**config.mk**
```make
export PLATFORM = asap7
export DESIGN_NAME = ex_alu_control
export DESIGN_NICKNAME = d
export VERILOG_FILES = /design/src/rtl/ex_alu_control.sv
export SDC_FILE = /design/constraint.sdc
export NUM_CORES = 1
export LEC_CHECK = 0
export BUFFER_PORTS_ARGS = -buffer_cell BUFx2_ASAP7_75t_R
export CAP_MARGIN = 20
export CORE_AREA = 1.5 1.5 5.6 5.8
export CORNER = BC
export DETAILED_ROUTE_END_ITERATION = 12
export DIE_AREA = 0 0 7.1 7.3
export PLACE_DENSITY = 0.46
export SLEW_MARGIN = 5
export SYNTH_ARGS = -nofsm -noshare
export SYNTH_HDL_FRONTEND = slang
export SYNTH_SLANG_ARGS = --single-unit
```
**constraint.sdc**
```tcl
# times in ps, capacitances in fF
create_clock -name clk -period 210 [get_ports clk]
set_clock_uncertainty 15 [all_clocks]
set_input_delay 21 -clock clk [delete_from_list [all_inputs] [get_ports clk]]
set_output_delay 21 -clock clk [all_outputs]
set_load 10 [all_outputs]
```
**src/rtl/ex_alu_control.sv**
```systemverilog
// ex_alu_control
//   EX-stage ALU control decoder for the MIPS pipeline. Turns the 2-bit ALU-op
//   class from the ID/EX register, plus the R-type funct field, into the 3-bit
//   operation select driven into the EX-stage ALU. Both outputs are registered,
//   so the result appears one clock after the inputs are sampled.
//
//   Ports
//     clk               in   1  clock, all state updates on the rising edge
//     rst               in   1  synchronous reset, active-high
//     EX_alu_op         in   2  class: 00 add, 01 sub, 10 R-type, 11 or
//     EX_funct          in   6  instruction bits [5:0], decoded only for class 10
//     EX_alu_select     out  3  ALU select: 000 AND, 001 OR, 010 ADD, 110 SUB, 111 SLT
//     EX_funct_invalid  out  1  R-type funct that has no ALU mapping
module ex_alu_control (
  input  logic       clk,
  input  logic       rst,
  input  logic [1:0] EX_alu_op,
  input  logic [5:0] EX_funct,
  output logic [2:0] EX_alu_select,
  output logic       EX_funct_invalid
);

  localparam logic [2:0] SEL_AND = 3'b000;
  localparam logic [2:0] SEL_OR  = 3'b001;
  localparam logic [2:0] SEL_ADD = 3'b010;
  localparam logic [2:0] SEL_SUB = 3'b110;
  localparam logic [2:0] SEL_SLT = 3'b111;

  logic [2:0] alu_select_d, alu_select_q;
  logic       funct_invalid_d, funct_invalid_q;

  always_comb begin
    alu_select_d    = SEL_ADD;
    funct_invalid_d = 1'b0;
    unique case (EX_alu_op)
      2'b00: alu_select_d = SEL_ADD;
      2'b01: alu_select_d = SEL_SUB;
      2'b11: alu_select_d = SEL_OR;
      2'b10: begin
        // Signed/unsigned variants share an ALU operation; the overflow
        // distinction is handled outside this decoder.
        case (EX_funct)
          6'b100000, 6'b100001: alu_select_d = SEL_ADD;
          6'b100010, 6'b100011: alu_select_d = SEL_SUB;
          6'b100100:            alu_select_d = SEL_AND;
          6'b100101:            alu_select_d = SEL_OR;
          6'b101010, 6'b101011: alu_select_d = SEL_SLT;
          default: begin
            // Unmapped funct falls back to ADD so the ALU still produces a
            // defined value; the flag lets the core raise the exception.
            alu_select_d    = SEL_ADD;
            funct_invalid_d = 1'b1;
          end
        endcase
      end
      default: begin
        alu_select_d    = SEL_ADD;
        funct_invalid_d = 1'b0;
      end
    endcase
  end

  always_ff @(posedge clk) begin
    if (rst) begin
      alu_select_q    <= SEL_ADD;
      funct_invalid_q <= 1'b0;
    end else begin
      alu_select_q    <= alu_select_d;
      funct_invalid_q <= funct_invalid_d;
    end
  end

  assign EX_alu_select    = alu_select_q;
  assign EX_funct_invalid = funct_invalid_q;

endmodule

```
**asap7_excerpts/config.mk**
```make
# Some lines of asap7/config.mk
# A value set with ?= is a default, which the design's own settings replace.
export DONT_USE_CELLS          = *x1p*_ASAP7* *xp*_ASAP7*
export DONT_USE_CELLS          += SDF* ICG*
export IO_PLACER_H             ?= M4
export IO_PLACER_V             ?= M5
export MIN_ROUTING_LAYER       ?= M2
export MIN_CLK_ROUTING_LAYER   ?= M4
export MAX_ROUTING_LAYER       ?= M7
```
**asap7_excerpts/tech.lef**
```lef
# Some lines of asap7/lef/asap7_tech_1x_201209.lef
LAYER M1
  TYPE ROUTING ;
  DIRECTION VERTICAL ;
  PITCH 0.036 ;
  WIDTH 0.018 ;
END M1
LAYER M2
  TYPE ROUTING ;
  DIRECTION HORIZONTAL ;
  WIDTH 0.018 ;
  PITCH 0.045 0.036 ;
END M2
LAYER M3
  TYPE ROUTING ;
  DIRECTION VERTICAL ;
  PITCH 0.036 ;
  WIDTH 0.018 ;
END M3
LAYER M4
  TYPE ROUTING ;
  DIRECTION HORIZONTAL ;
  PITCH 0.048 ;
  WIDTH 0.024 ;
END M4
LAYER M5
  TYPE ROUTING ;
  DIRECTION VERTICAL ;
  PITCH 0.048 ;
  WIDTH 0.024 ;
END M5
LAYER M6
  TYPE ROUTING ;
  DIRECTION HORIZONTAL ;
  PITCH 0.064 ;
  WIDTH 0.032 ;
END M6
LAYER M7
  TYPE ROUTING ;
  DIRECTION VERTICAL ;
  PITCH 0.064 ;
  WIDTH 0.032 ;
  TYPE ROUTING ;
  DIRECTION VERTICAL ;
END M7
# Some lines of asap7/lef/asap7sc7p5t_28_R_1x_220121a.lef
SITE asap7sc7p5t
  CLASS CORE ;
  SIZE 0.054 BY 0.270 ;
END asap7sc7p5t
```
**asap7_excerpts/setRC.tcl**
```tcl
# Some lines of asap7/setRC.tcl
# kohm/um and fF/um, for estimates until the routed wires are extracted.
set_layer_rc -layer M2 -resistance 4.62311E-02 -capacitance 1.84542E-01
set_layer_rc -layer M3 -resistance 3.63251E-02 -capacitance 1.53955E-01
set_layer_rc -layer M4 -resistance 2.03083E-02 -capacitance 1.89434E-01
set_layer_rc -layer M5 -resistance 1.93005E-02 -capacitance 1.71593E-01
set_layer_rc -layer M6 -resistance 1.18619E-02 -capacitance 1.76146E-01
set_layer_rc -layer M7 -resistance 1.25311E-02 -capacitance 1.47030E-01
set_wire_rc -signal -resistance 3.23151E-02 -capacitance 1.73323E-01
set_wire_rc -clock -resistance 5.13971E-02 -capacitance 1.44549E-01
```
**asap7_excerpts/cells.lib**
```liberty
/* Parts of the Liberty data used for synthesis and timing (excerpt, values as in the source). It
   holds, for a selection of cell families, the type with the most total area after synthesis (run
   1). It also covers part of the worst setup path after layout (run 1). Some of that path's arcs
   have their delay table, in full. Further tables are examples, with their first few index points
   only. All files have the units and conditions of the first. Everything else is left out. */
/* asap7/lib/NLDM/asap7sc7p5t_AO_RVT_FF_nldm_211120.lib.gz */
library (asap7sc7p5t_AO_RVT_FF_nldm_211120) {
  delay_model : table_lookup;
  capacitive_load_unit (1,ff);
  leakage_power_unit : "1pW";
  time_unit : "1ps";
  voltage_unit : "1V";
  nom_temperature : 0;
  nom_voltage : 0.77;
  operating_conditions (PVT_0P77V_0C) {
    process : 1;
    temperature : 0;
    voltage : 0.77;
  }
  cell (AOI211x1_ASAP7_75t_R) {
    area : 0.17496;
    leakage_power () {
      value : 49.4074;
    }
    pin (Y) {
      direction : output;
      function : "(!A1 * !B * !C) + (!A2 * !B * !C)";
      max_capacitance : 46.08;
    }
    pin (A1) {
      direction : input;
      capacitance : 0.91577;
    }
    pin (A2) {
      direction : input;
      capacitance : 0.997;
    }
    pin (B) {
      direction : input;
      capacitance : 0.975073;
    }
    pin (C) {
      direction : input;
      capacitance : 1.05968;
    }
  }
}
/* asap7/lib/NLDM/asap7sc7p5t_INVBUF_RVT_FF_nldm_220122.lib.gz */
library (asap7sc7p5t_INVBUF_RVT_FF_nldm_211120) {
  lu_table_template (delay_template_7x7_x1) {
    variable_1 : input_net_transition;
    variable_2 : total_output_net_capacitance;
  }
  cell (BUFx2_ASAP7_75t_R) {
    area : 0.0729;
    pin (Y) {
      direction : output;
      function : "A";
      max_capacitance : 92.16;
      timing () {
        related_pin : "A";
        timing_sense : positive_unate;
        timing_type : combinational;
        cell_rise (delay_template_7x7_x1) {
          index_1 ("5, 10, 20, 40, 80, 160, 320");
          index_2 ("1.44, 2.88, 5.76, 11.52, 23.04, 46.08, 92.16");
          values ( \
            "12.833, 15.1458, 19.2469, 27.0069, 42.2618, 72.6543, 133.354", \
            "14.375, 16.6819, 20.7855, 28.5441, 43.7948, 74.1835, 134.892", \
            "17.1077, 19.4002, 23.4934, 31.2509, 46.5124, 76.8973, 137.61", \
            "20.8177, 23.184, 27.2907, 35.1222, 50.3904, 80.7705, 141.482", \
            "25.6039, 28.1015, 32.3042, 40.0777, 55.4388, 85.8452, 146.558", \
            "31.6728, 34.398, 38.8072, 46.5747, 61.8341, 92.0182, 152.527", \
            "38.4882, 41.6179, 46.4592, 54.3858, 69.8277, 100.137, 160.306" \
          );
        }
      }
    }
    pin (A) {
      direction : input;
      capacitance : 0.577042;
    }
  }
  cell (INVx1_ASAP7_75t_R) {
    area : 0.04374;
    leakage_power () {
      value : 32.6162;
    }
    pin (Y) {
      direction : output;
      function : "!A";
      max_capacitance : 46.08;
      timing () {
        related_pin : "A";
        timing_sense : negative_unate;
        timing_type : combinational;
        cell_rise (delay_template_7x7_x1) {
          index_1 ("5, 10, 20, 40, 80, 160, 320");
          index_2 ("0.72, 1.44, 2.88, 5.76, 11.52, 23.04, 46.08");
          values ( \
            "5.14806, 7.10554, 10.9386, 18.4988, 33.611, 63.8098, 124.057", \
            "6.61307, 8.77241, 12.5882, 20.1878, 35.2695, 65.3812, 125.717", \
            "8.68634, 11.5546, 16.0743, 23.6779, 38.7117, 68.7532, 129.057", \
            "11.5826, 15.3862, 21.4407, 30.6086, 45.8807, 76.0423, 136.01", \
            "15.5679, 20.7902, 28.861, 41.2033, 59.6935, 89.9615, 149.886", \
            "21.3729, 28.3053, 39.0587, 55.8996, 80.5968, 117.616, 178.899", \
            "30.1036, 39.2435, 53.6985, 75.924, 109.691, 159.007, 233.942" \
          );
        }
      }
    }
    pin (A) {
      direction : input;
      capacitance : 0.683716;
    }
  }
}
/* asap7/lib/NLDM/asap7sc7p5t_SIMPLE_RVT_FF_nldm_211120.lib.gz */
library (asap7sc7p5t_SIMPLE_RVT_FF_nldm_250407) {
  cell (OR4x2_ASAP7_75t_R) {
    area : 0.11664;
    cell_leakage_power : 113.027;
    leakage_power () {
      value : 113.027;
    }
    pin (Y) {
      direction : output;
      function : "(A) + (B) + (C) + (D)";
      max_capacitance : 92.16;
    }
    pin (A) {
      direction : input;
      capacitance : 0.656953;
    }
    pin (B) {
      direction : input;
      capacitance : 0.61397;
    }
    pin (C) {
      direction : input;
      capacitance : 0.611683;
    }
    pin (D) {
      direction : input;
      capacitance : 0.629715;
    }
  }
}
/* asap7/lib/NLDM/asap7sc7p5t_SEQ_RVT_FF_nldm_220123.lib */
library (asap7sc7p5t_SEQ_RVT_FF_nldm_220123) {
  lu_table_template (delay_template_7x7) {
    variable_1 : input_net_transition;
    variable_2 : total_output_net_capacitance;
  }
  power_lut_template (passive_power_template_7x1) {
    variable_1 : input_transition_time;
  }
  cell (DFFHQNx1_ASAP7_75t_R) {
    area : 0.2916;
    leakage_power () {
      value : 150.698;
    }
    pin (QN) {
      direction : output;
      function : "IQN";
      max_capacitance : 46.08;
      timing () {
        related_pin : "CLK";
        timing_sense : non_unate;
        timing_type : rising_edge;
        cell_fall (delay_template_7x7) {
          index_1 ("5, 10, 20, 40, 80, 160, 320");
          index_2 ("0.72, 1.44, 2.88, 5.76, 11.52, 23.04, 46.08");
          values ( \
            "32.221, 35.789, 41.5655, 50.4255, 65.2031, 92.4605, 145.878", \
            "33.746, 37.3171, 43.095, 51.954, 66.7169, 93.9906, 147.409", \
            "36.461, 40.0331, 45.8049, 54.6668, 69.46, 96.7046, 150.123", \
            "40.3932, 43.9543, 49.7248, 58.5865, 73.3693, 100.627, 154.045", \
            "45.564, 49.1282, 54.8955, 63.7651, 78.5317, 105.809, 159.231", \
            "52.3004, 55.8437, 61.6145, 70.4879, 85.2735, 112.537, 165.966", \
            "60.604, 64.1543, 69.9242, 78.7897, 93.5819, 120.861, 174.31" \
          );
        }
      }
    }
    pin (CLK) {
      direction : input;
      capacitance : 0.52201;
      internal_power () {
        when : "(!D * !QN)";
        fall_power (passive_power_template_7x1) {
          index_1 ("5, 10");
          values ( \
            "0.729938, 0.724046" \
          );
        }
      }
    }
    pin (D) {
      direction : input;
      capacitance : 0.62135;
    }
    ff (IQN,IQNN) {
      clocked_on : "CLK";
      next_state : "!D";
    }
  }
}
```
Yosys cells after proc, flatten, opt, wreduce, memory -nomap -nowiden. Index checks and enable logic that the tools add are counted.

Multiply operators: 0. $lt $le $gt $ge: 0. Bitwise gates (word level): 1. Add/sub/neg operators: 0. Div/mod/pow operators: 0. Shifts and indexed selects: 0. Multiplexer cells: 3. Eq/ne operators: 11. Reductions and logical operators: 5.

Operators by type and width (number): $eq 6x6->1 const B (8); $pmux 3 s4 (2); $reduce_or 8->1 (1); $reduce_or 2->1 (3); $eq 2x2->1 const B (2); $eq 2x1->1 const B (1); $logic_not 2->1 (1); $mux 1 (1); $not 1->1 (1).

Memories kept: 0. Logic and storage cells: 22. Memory bits (read-only): 0. Memory bits (writable): 0. Bits in latches: 0. Output and inout port bits: 4. Bits in registers: 4.

Depth between registers and ports, before layout. Gate-level depths: netlist (run 1).

Depth after elaboration: 4. Mapped depth: 4. Depth with buffers taken out: 4.

Least setup slack after synthesis (run 1). Ideal clock, no wire load.

Path kind: input -> register. Start point: input EX_funct[1]. End point: register alu_select_q[2] (netlist: EX_alu_select[2]). Path buffers: 0. Setup slack: 92.7 ps. Required time: 179.6 ps. Stages: 4. Arrival time: 86.8 ps. Setup time: 15.4 ps. Path through: INVx2 -> OR4x2 -> OR3x1 -> AOI21x1.

Cells in the longest elaborated chain, start to end: 4. Elaborated cells on any way between the ends: 10.

RTL lines: from (decl) (line 18) `input logic [5:0] EX_funct,`; $eq 6x6->1 (line 42) `case (EX_funct)`; $reduce_or 2->1; $pmux 3 s4 * (line 42); $pmux 3 s4 * (line 35) `unique case (EX_alu_op)`; to (signal assigned) (line 68) `alu_select_q <= alu_select_d;`; to (decl) (line 29) `logic [2:0] alu_select_d, alu_select_q;`.

Mark *: on every way between the ends. The rest lies on a longest branch, timed or not. A chain may end at the register's enable or synchronous reset.

Final worst setup path (run 1).
Start point: register alu_select_q[0] (netlist: EX_alu_select[0]). End point: output EX_alu_select[0].

RTL lines: to (decl) (line 19) `output logic [2:0] EX_alu_select,`.

No word-level cell between the ends.

Use of the excerpt's cells after synthesis (run 1).
Cells by type: DFFHQNx1 (number 4, total area 1.166 um2); INVx1 (number 8, total area 0.350 um2); OR4x2 (number 2, total area 0.233 um2); AOI211x1 (number 1, total area 0.175 um2); other types (9) (number 11, total area 1.035 um2); all cells (number 26, total area 2.960 um2).

Worst setup path after layout (run 1), arc by arc. With extracted wires. A load is pins plus wire; the timer also models wire resistance, so a delay can differ from the table's value at that load.

Path kind: register -> output. Launch clock arrival: 24.8 ps.

Arc by arc: DFFHQNx1 (timing arc CLK -> QN, edge in and out rise -> fall, wire delay to the input 0.0 ps, slew at the input 6.9 ps, fanout 1, output load 0.71 fF, cell delay 32.7 ps, output arrival 57.5 ps); INVx1 (timing arc A -> Y, edge in and out fall -> rise, wire delay to the input 0.1 ps, slew at the input 12.5 ps, fanout 1, output load 0.59 fF, cell delay 6.7 ps, output arrival 64.3 ps); BUFx2 (timing arc A -> Y, edge in and out rise -> rise, wire delay to the input 0.0 ps, slew at the input 7.4 ps, fanout 1, output load 10.19 fF, cell delay 25.2 ps, output arrival 89.5 ps).

Arrival time: 90.8 ps. Required time: 174.0 ps. Setup slack: 83.2 ps.

==> flow_summary.yaml, run 1 <==
status:
  status: "finished, final reports clean"
clocking:
  cts_tree: "done"
  cts_sinks: 4
  clockBufferDepth: 2
  cts_inserted_buffers: 3
  cts-root-buf: "BUFx2"
  clkSlewWorstSetupHoldPaths_ps: 7
  cts_max_level: 1
  cts_setup_buffers: 0
setup_path:
  slowest_delay_ps: 33
  crit_required_ps: 174
  cpMaxStageDelayCell: "DFFHQNx1"
  start_kind: "flip-flop"
  path_max_fanout: 1
  crit_type: "flip-flop to output pin"
  worst-path-buf-inv: 2
  crit_path_end_kind: "output pin"
  cp_cell_sequence: "INVx1, BUFx2"
  crit_arrival_ps: 91
  critPathTopFamily: "flip-flops"
finish:
  fill_cells: 89
  areaGrowthSynthToFinish_pct: 73.9
  instances_no_fill: 74
  drive_above_1_share_pct: 54.5
  fin_nets: 56
  diodes: 0
  final_common_cell: "BUFx2"
  layout_common_cells: "BUFx2, INVx1, DFFHQNx1"
  utilization_pct: 31.4
place:
  routabilityCongestion: 0.486
  port_buffers: 13
  dpl.hpwl_um: 57.2
  dp.cells: 69
synthesis:
  yosysSeqAreaShare_pct: 39.4
  synth_nets: 36
  syn_area_per_cell_um2: 0.114
  syn-instance-count: 26
  yosysTopAreaCell: "DFFHQNx1"
  ys_ff_latch: 4
  yosys-top-cells-area: "DFFHQNx1, INVx1, OR4x2, AOI211x1, NAND2x1"
  yosysUniqueCellTypes: 13
  yosysTopAreaCellShare_pct: 39.4
  synth_warnings: 1
  syn_area_um2: 2.96
detailed_routing:
  vias: 250
  firstDrtPassIters: 2
  finalWirelength_um: 63
  wl_m3_um: 17
  route.detailed.wl_per_inst_um: 0.851
  ant_nets: 0
  via_per_inst: 3.38
  routed-wl-m4_um: 15
  drc: 0
  initialDrtViolationCount: 2
  wl_m2_um: 28
timing:
  worstMarginPinSlew_ps: 35.0
  finalHoldViolations: 0
  relSlewSlack_pct: 89.1
  timing.final.crit_share_pct: 60.4
  rsz0062_at_grt: "false"
  setup-tns-final_ps: 0
  fin_crit_ps: 127
  maxClockFrequency_ghz: 7.89
  setup_viol: 0
  finalMaxSlewViolations: 0
floorplanning:
  start_util_pct: 18.0
  die_w_um: 7.10
  die_area_um2: 51.8
  coreArea_um2: 16.4
  io_pins: 14
  core.rowCount: 15
  die_height_um: 7.30
hold_path:
  hp-class: "primary input to flip-flop"
power:
  power_density_mw_per_mm2: 15100
  p_leak_uw: 0.00252
  ir_worst_vdd_mv: 2.43
global_routing:
  track_usage_pct: 1.81
  grt_pass1_vias: 250
  grt-ovfl-total: 0
  grt_pass1_wl_um: 102
  grt_max_degree: 5
job:
  cap_viol_max_count: 0
==> cells by family (layout without fill, tap and decap cells) <==
family,Yosys count,count (layout),share of synthesized area (%)
flip-flops,4,4,39.4
buffers and inverters,10,28,15.8
AO/OA/AOI/OAI,4,4,17.2
AND/OR/NAND/NOR,8,8,27.6
==> registers in the layout, summed over array words and instances (netlist names) <==
name,cells
EX_funct_invalid,1
EX_alu_select,3
==> power by group <==
| group | total (µW) | leakage (µW) | internal [µW] | switching, µW |
|---|---|---|---|---|
| clock network | 29.4 | 0.000130 | 18.8 | 10.7 |
| registers | 30.6 | 0.000620 | 30.3 | 0.319 |
| logic | 17.6 | 0.00177 | 7.06 | 10.5 |
==> path summary, 6_finish.rpt <==
kind	startpoint	end	slack (ps)	cells after the start
setup / recovery	EX_alu_select[0]	EX_alu_select[0]	83	2
hold / removal	rst	EX_alu_select[2]	0.7	3
==> synthesized netlist by cell type, drive strengths merged <==
cell,n
AND4,1
OR4,2
OA21,1
NAND2,2
INV,10
AOI211,1
AOI21,1
OR3,1
AND5,1
OAI21,1
DFFHQN,4
NOR2,1
==> through the flow <==
step,power (µW),setup WS (ps),cell area [µm²],hold slack [ps]
detailed placement,48.0,76.0,4.78,16.2
global placement,48.1,76.4,4.78,16.2
floorplan,40.8,92.7,2.96,0.734
global route,81.1,79.7,5.15,0.387
finish,77.6,83.2,5.15,0.703
CTS,78.5,82.3,5.15,0.470
==> routing by layer <==
layer	vias to the layer above	part of all wire (%)	track usage (%)
M7	-	0	0
M6	0	0	0
M5	0	3.2	1.53
M4	5	24	2.84
M3	21	27	2.08
M2	105	44	2.94
M1	119	-	-
==> what timing repair did <==
action                    in CTS  in global routing
gates resized for setup        0                  0
hold endpoints to repair       3                  0
hold buffers                   2                  0
==> layout make-up <==
class | instances | area [µm²] | share of cell area (%)
Sequential cell | 4 | 1.17 | 22.7
Multi-Input combinational cell | 12 | 1.33 | 25.8
Tap cell | 30 | 0.875 | 17.0
Clock buffer | 3 | 0.219 | 4.25
Timing Repair Buffer | 15 | 1.09 | 21.2
Inverter | 10 | 0.467 | 9.07
No activity file was read; power rests on OpenSTA's default activity.
==> run 2: changes to the inputs <==
Settings changed: ABC_AREA from default to 1, PLACE_DENSITY 0.46 to 0.56.
Clock period 210 ps to 110 ps, I/O delays scaled along.
==> run 2 against run 1 <==
The flow now finishes with violations (negative setup slack). Sequential power rose by 92%. Combinational power rose to 3.2 times the previous value. Flip-flop and latch count did not move. Area after synthesis rose by 43%. Sequential share of layout area fell by 6.4 points. Critical path depth did not move. Die area did not move.
==> flow_summary.yaml, run 2 <==
place:
  dpl.hpwl_um: 66.7
  routabilityCongestion: 0.474
  dp_slack_ps: 3.93
  port_buffers: 13
setup_path:
  crit_required_ps: 84
  path_max_fanout: 1
  crit_path_end_kind: "output pin"
  crit_arrival_ps: 85
  start_kind: "flip-flop"
  crit_type: "flip-flop to output pin"
detailed_routing:
  firstDrtPassIters: 2
  wl_m2_um: 22
  via_per_inst: 3.58
  drc: 0
  wl_m3_um: 28
  initialDrtViolationCount: 2
  route.detailed.wl_per_inst_um: 0.787
  finalWirelength_um: 70
  vias: 319
  routed-wl-m4_um: 16
  ant_nets: 0
power:
  p_leak_uw: 0.00415
  power_frac_comb_pct: 32.7
  pwr-share-clk_pct: 32.9
  power_uw: 171
  ir_worst_vdd_mv: 5.05
  switching_power_uw: 52.6
  swShare_pct: 30.8
  p_int_uw: 118
  power_density_mw_per_mm2: 23800
  p_seq_share_pct: 34.4
clocking:
  cts_sinks: 4
  clkSlewWorstSetupHoldPaths_ps: 7
  clockBufferDepth: 2
  cts_tree: "done"
  cts-root-buf: "BUFx2"
  cts_inserted_buffers: 3
  cts_max_level: 1
synthesis:
  ys_ff_latch: 4
  async_flop_share_pct: 0
  yosysTopAreaCell: "DFFHQNx1"
  yosysTopAreaCellShare_pct: 27.6
  syn_area_um2: 4.23
  syn_area_per_cell_um2: 0.121
  yosys-top-cells-area: "DFFHQNx1, NAND3x2, NAND2x1, INVx2, INVx1"
  synth_warnings: 1
  syn-instance-count: 35
  netlist_top_cells_count: "INVx1, INVx2, DFFHQNx1, NAND2x1, NOR2x1"
  yosysUniqueCellTypes: 15
  synth_nets: 45
  synth_most_common_cell: "INVx1"
  yosysSeqAreaShare_pct: 27.6
  synth_ff_type: "DFFHQNx1"
finish:
  utilization_pct: 43.6
  drive_above_1_share_pct: 59.3
  fill_cells: 91
  multi_input_area_um2: 2.43
  final_common_cell: "BUFx2"
  layout_common_cells: "BUFx2, INVx1, INVx2"
  ff_latch_area_um2: 1.17
  areaGrowthSynthToFinish_pct: 69.3
  diodes: 0
  fin_nets: 71
  largest_reg_flops: 3
global_routing:
  track_usage_pct: 2.12
  grt_pass1_wl_um: 132
  grt-ovfl-total: 0
  grt_max_degree: 4
  grt_pass1_vias: 360
timing:
  timing.final.ws_setup_ps: -0.901
  relSlewSlack_pct: 93.8
  timing.final.crit_share_pct: 101
  maxClockFrequency_ghz: 9.02
  finalHoldViolations: 0
  fin_crit_ps: 111
  rsz0062_at_grt: "true"
  setup-tns-final_ps: -3.45
  finalMaxSlewViolations: 0
  worstMarginPinSlew_ps: 19.8
  hold_ws_ps: 1.76
  setup_viol: 4
floorplanning:
  io_pins: 14
  coreArea_um2: 16.4
  die_w_um: 7.10
  start_util_pct: 25.8
  die_area_um2: 51.8
  die_height_um: 7.30
  core.rowCount: 15
hold_path:
  hold_start: "EX_funct[5]"
  hp-class: "primary input to flip-flop"
  whs_endpoint: "EX_funct_invalid"
  hold_depth: 4
status:
  violations: "negative setup slack"
  status: "finished with violations"
job:
  cap_viol_max_count: 0
[run 2: changes by cell type after synthesis, sizes merged, moves of 2 or more]
cell / before / now
NOR2: 1 / 4
INV: 10 / 12
AO21: 0 / 2
NAND3: 0 / 3
OR4: 2 / 0
AND2: 0 / 2
NAND2: 2 / 4
[run 2: how the worst max path moves through the flow]
stage | startpoint | end | slack, ps | cells past startpoint
final | EX_alu_select[1] | EX_alu_select[1] | -0.9 | 2
after global placement | EX_funct[1] | EX_alu_select[1] | 4 | 6
after detailed placement | EX_funct[1] | EX_alu_select[1] | 4 | 6
after global routing | EX_alu_select[2] | EX_alu_select[2] | -4 | 2
after CTS | EX_alu_select[1] | EX_alu_select[1] | -1 | 2
after floorplan | EX_alu_select[0] | EX_alu_select[0] | 21 | 1
[run 2: critical path, stage by stage, from the launching register on]
cell	delay, ps
DFFHQNx1	34
INVx1	8
BUFx6f	17
[run 2: layout make-up]
| cell class | count | area share (%) |
|---|---|---|
| Multi-Input combinational cell | 19 | 34.0 |
| Clock buffer | 3 | 3.05 |
| Sequential cell | 4 | 16.3 |
| Timing Repair Buffer | 21 | 25.7 |
| Tap cell | 30 | 12.2 |
| Inverter | 12 | 8.76 |
[run 2: timing repair]
item / CTS / global route
hold buffers: 7 / 0
setup buffers: 0 / 0
gates resized for setup: 12 / 0
setup endpoints to repair: 4 / 4
endpoints found under the hold margin: 4 / 0
[run 2: per-stage QoR]
step / instances / instance area, µm²
after CTS: 89 / 7.16
final: 89 / 7.16
after global placement: 79 / 6.14
after global routing: 89 / 7.16
after floorplan: 35 / 4.23
after detailed placement: 79 / 6.14
[run 2: power groups by stage]
| stage | combinational, µW | clock [µW] | sequential [µW] |
|---|---|---|---|
| after floorplan | 29.1 | 0 | 59.6 |
| after global placement | 46.8 | 0 | 59.6 |
| after detailed placement | 46.9 | 0 | 59.6 |
| after CTS | 56.3 | 57.0 | 58.6 |
| after global routing | 58.1 | 59.2 | 58.7 |
| final | 55.7 | 56.2 | 58.7 |
[run 2: per-layer routing]
metal	vias up	part of all wire, %	global-route usage, %
M3	16	40	3.53
M2	148	31	3.08
M6	0	0	0
M4	6	23	2.51
M5	0	4.3	1.61
M7	-	0	0
M1	149	-	-
[run 2: kinds of logic after synthesis]
group | after synthesis | synth area share, %
flops | 4 | 27.6
compound gates | 6 | 16.6
simple gates | 13 | 41.0
buf+inv | 12 | 14.8
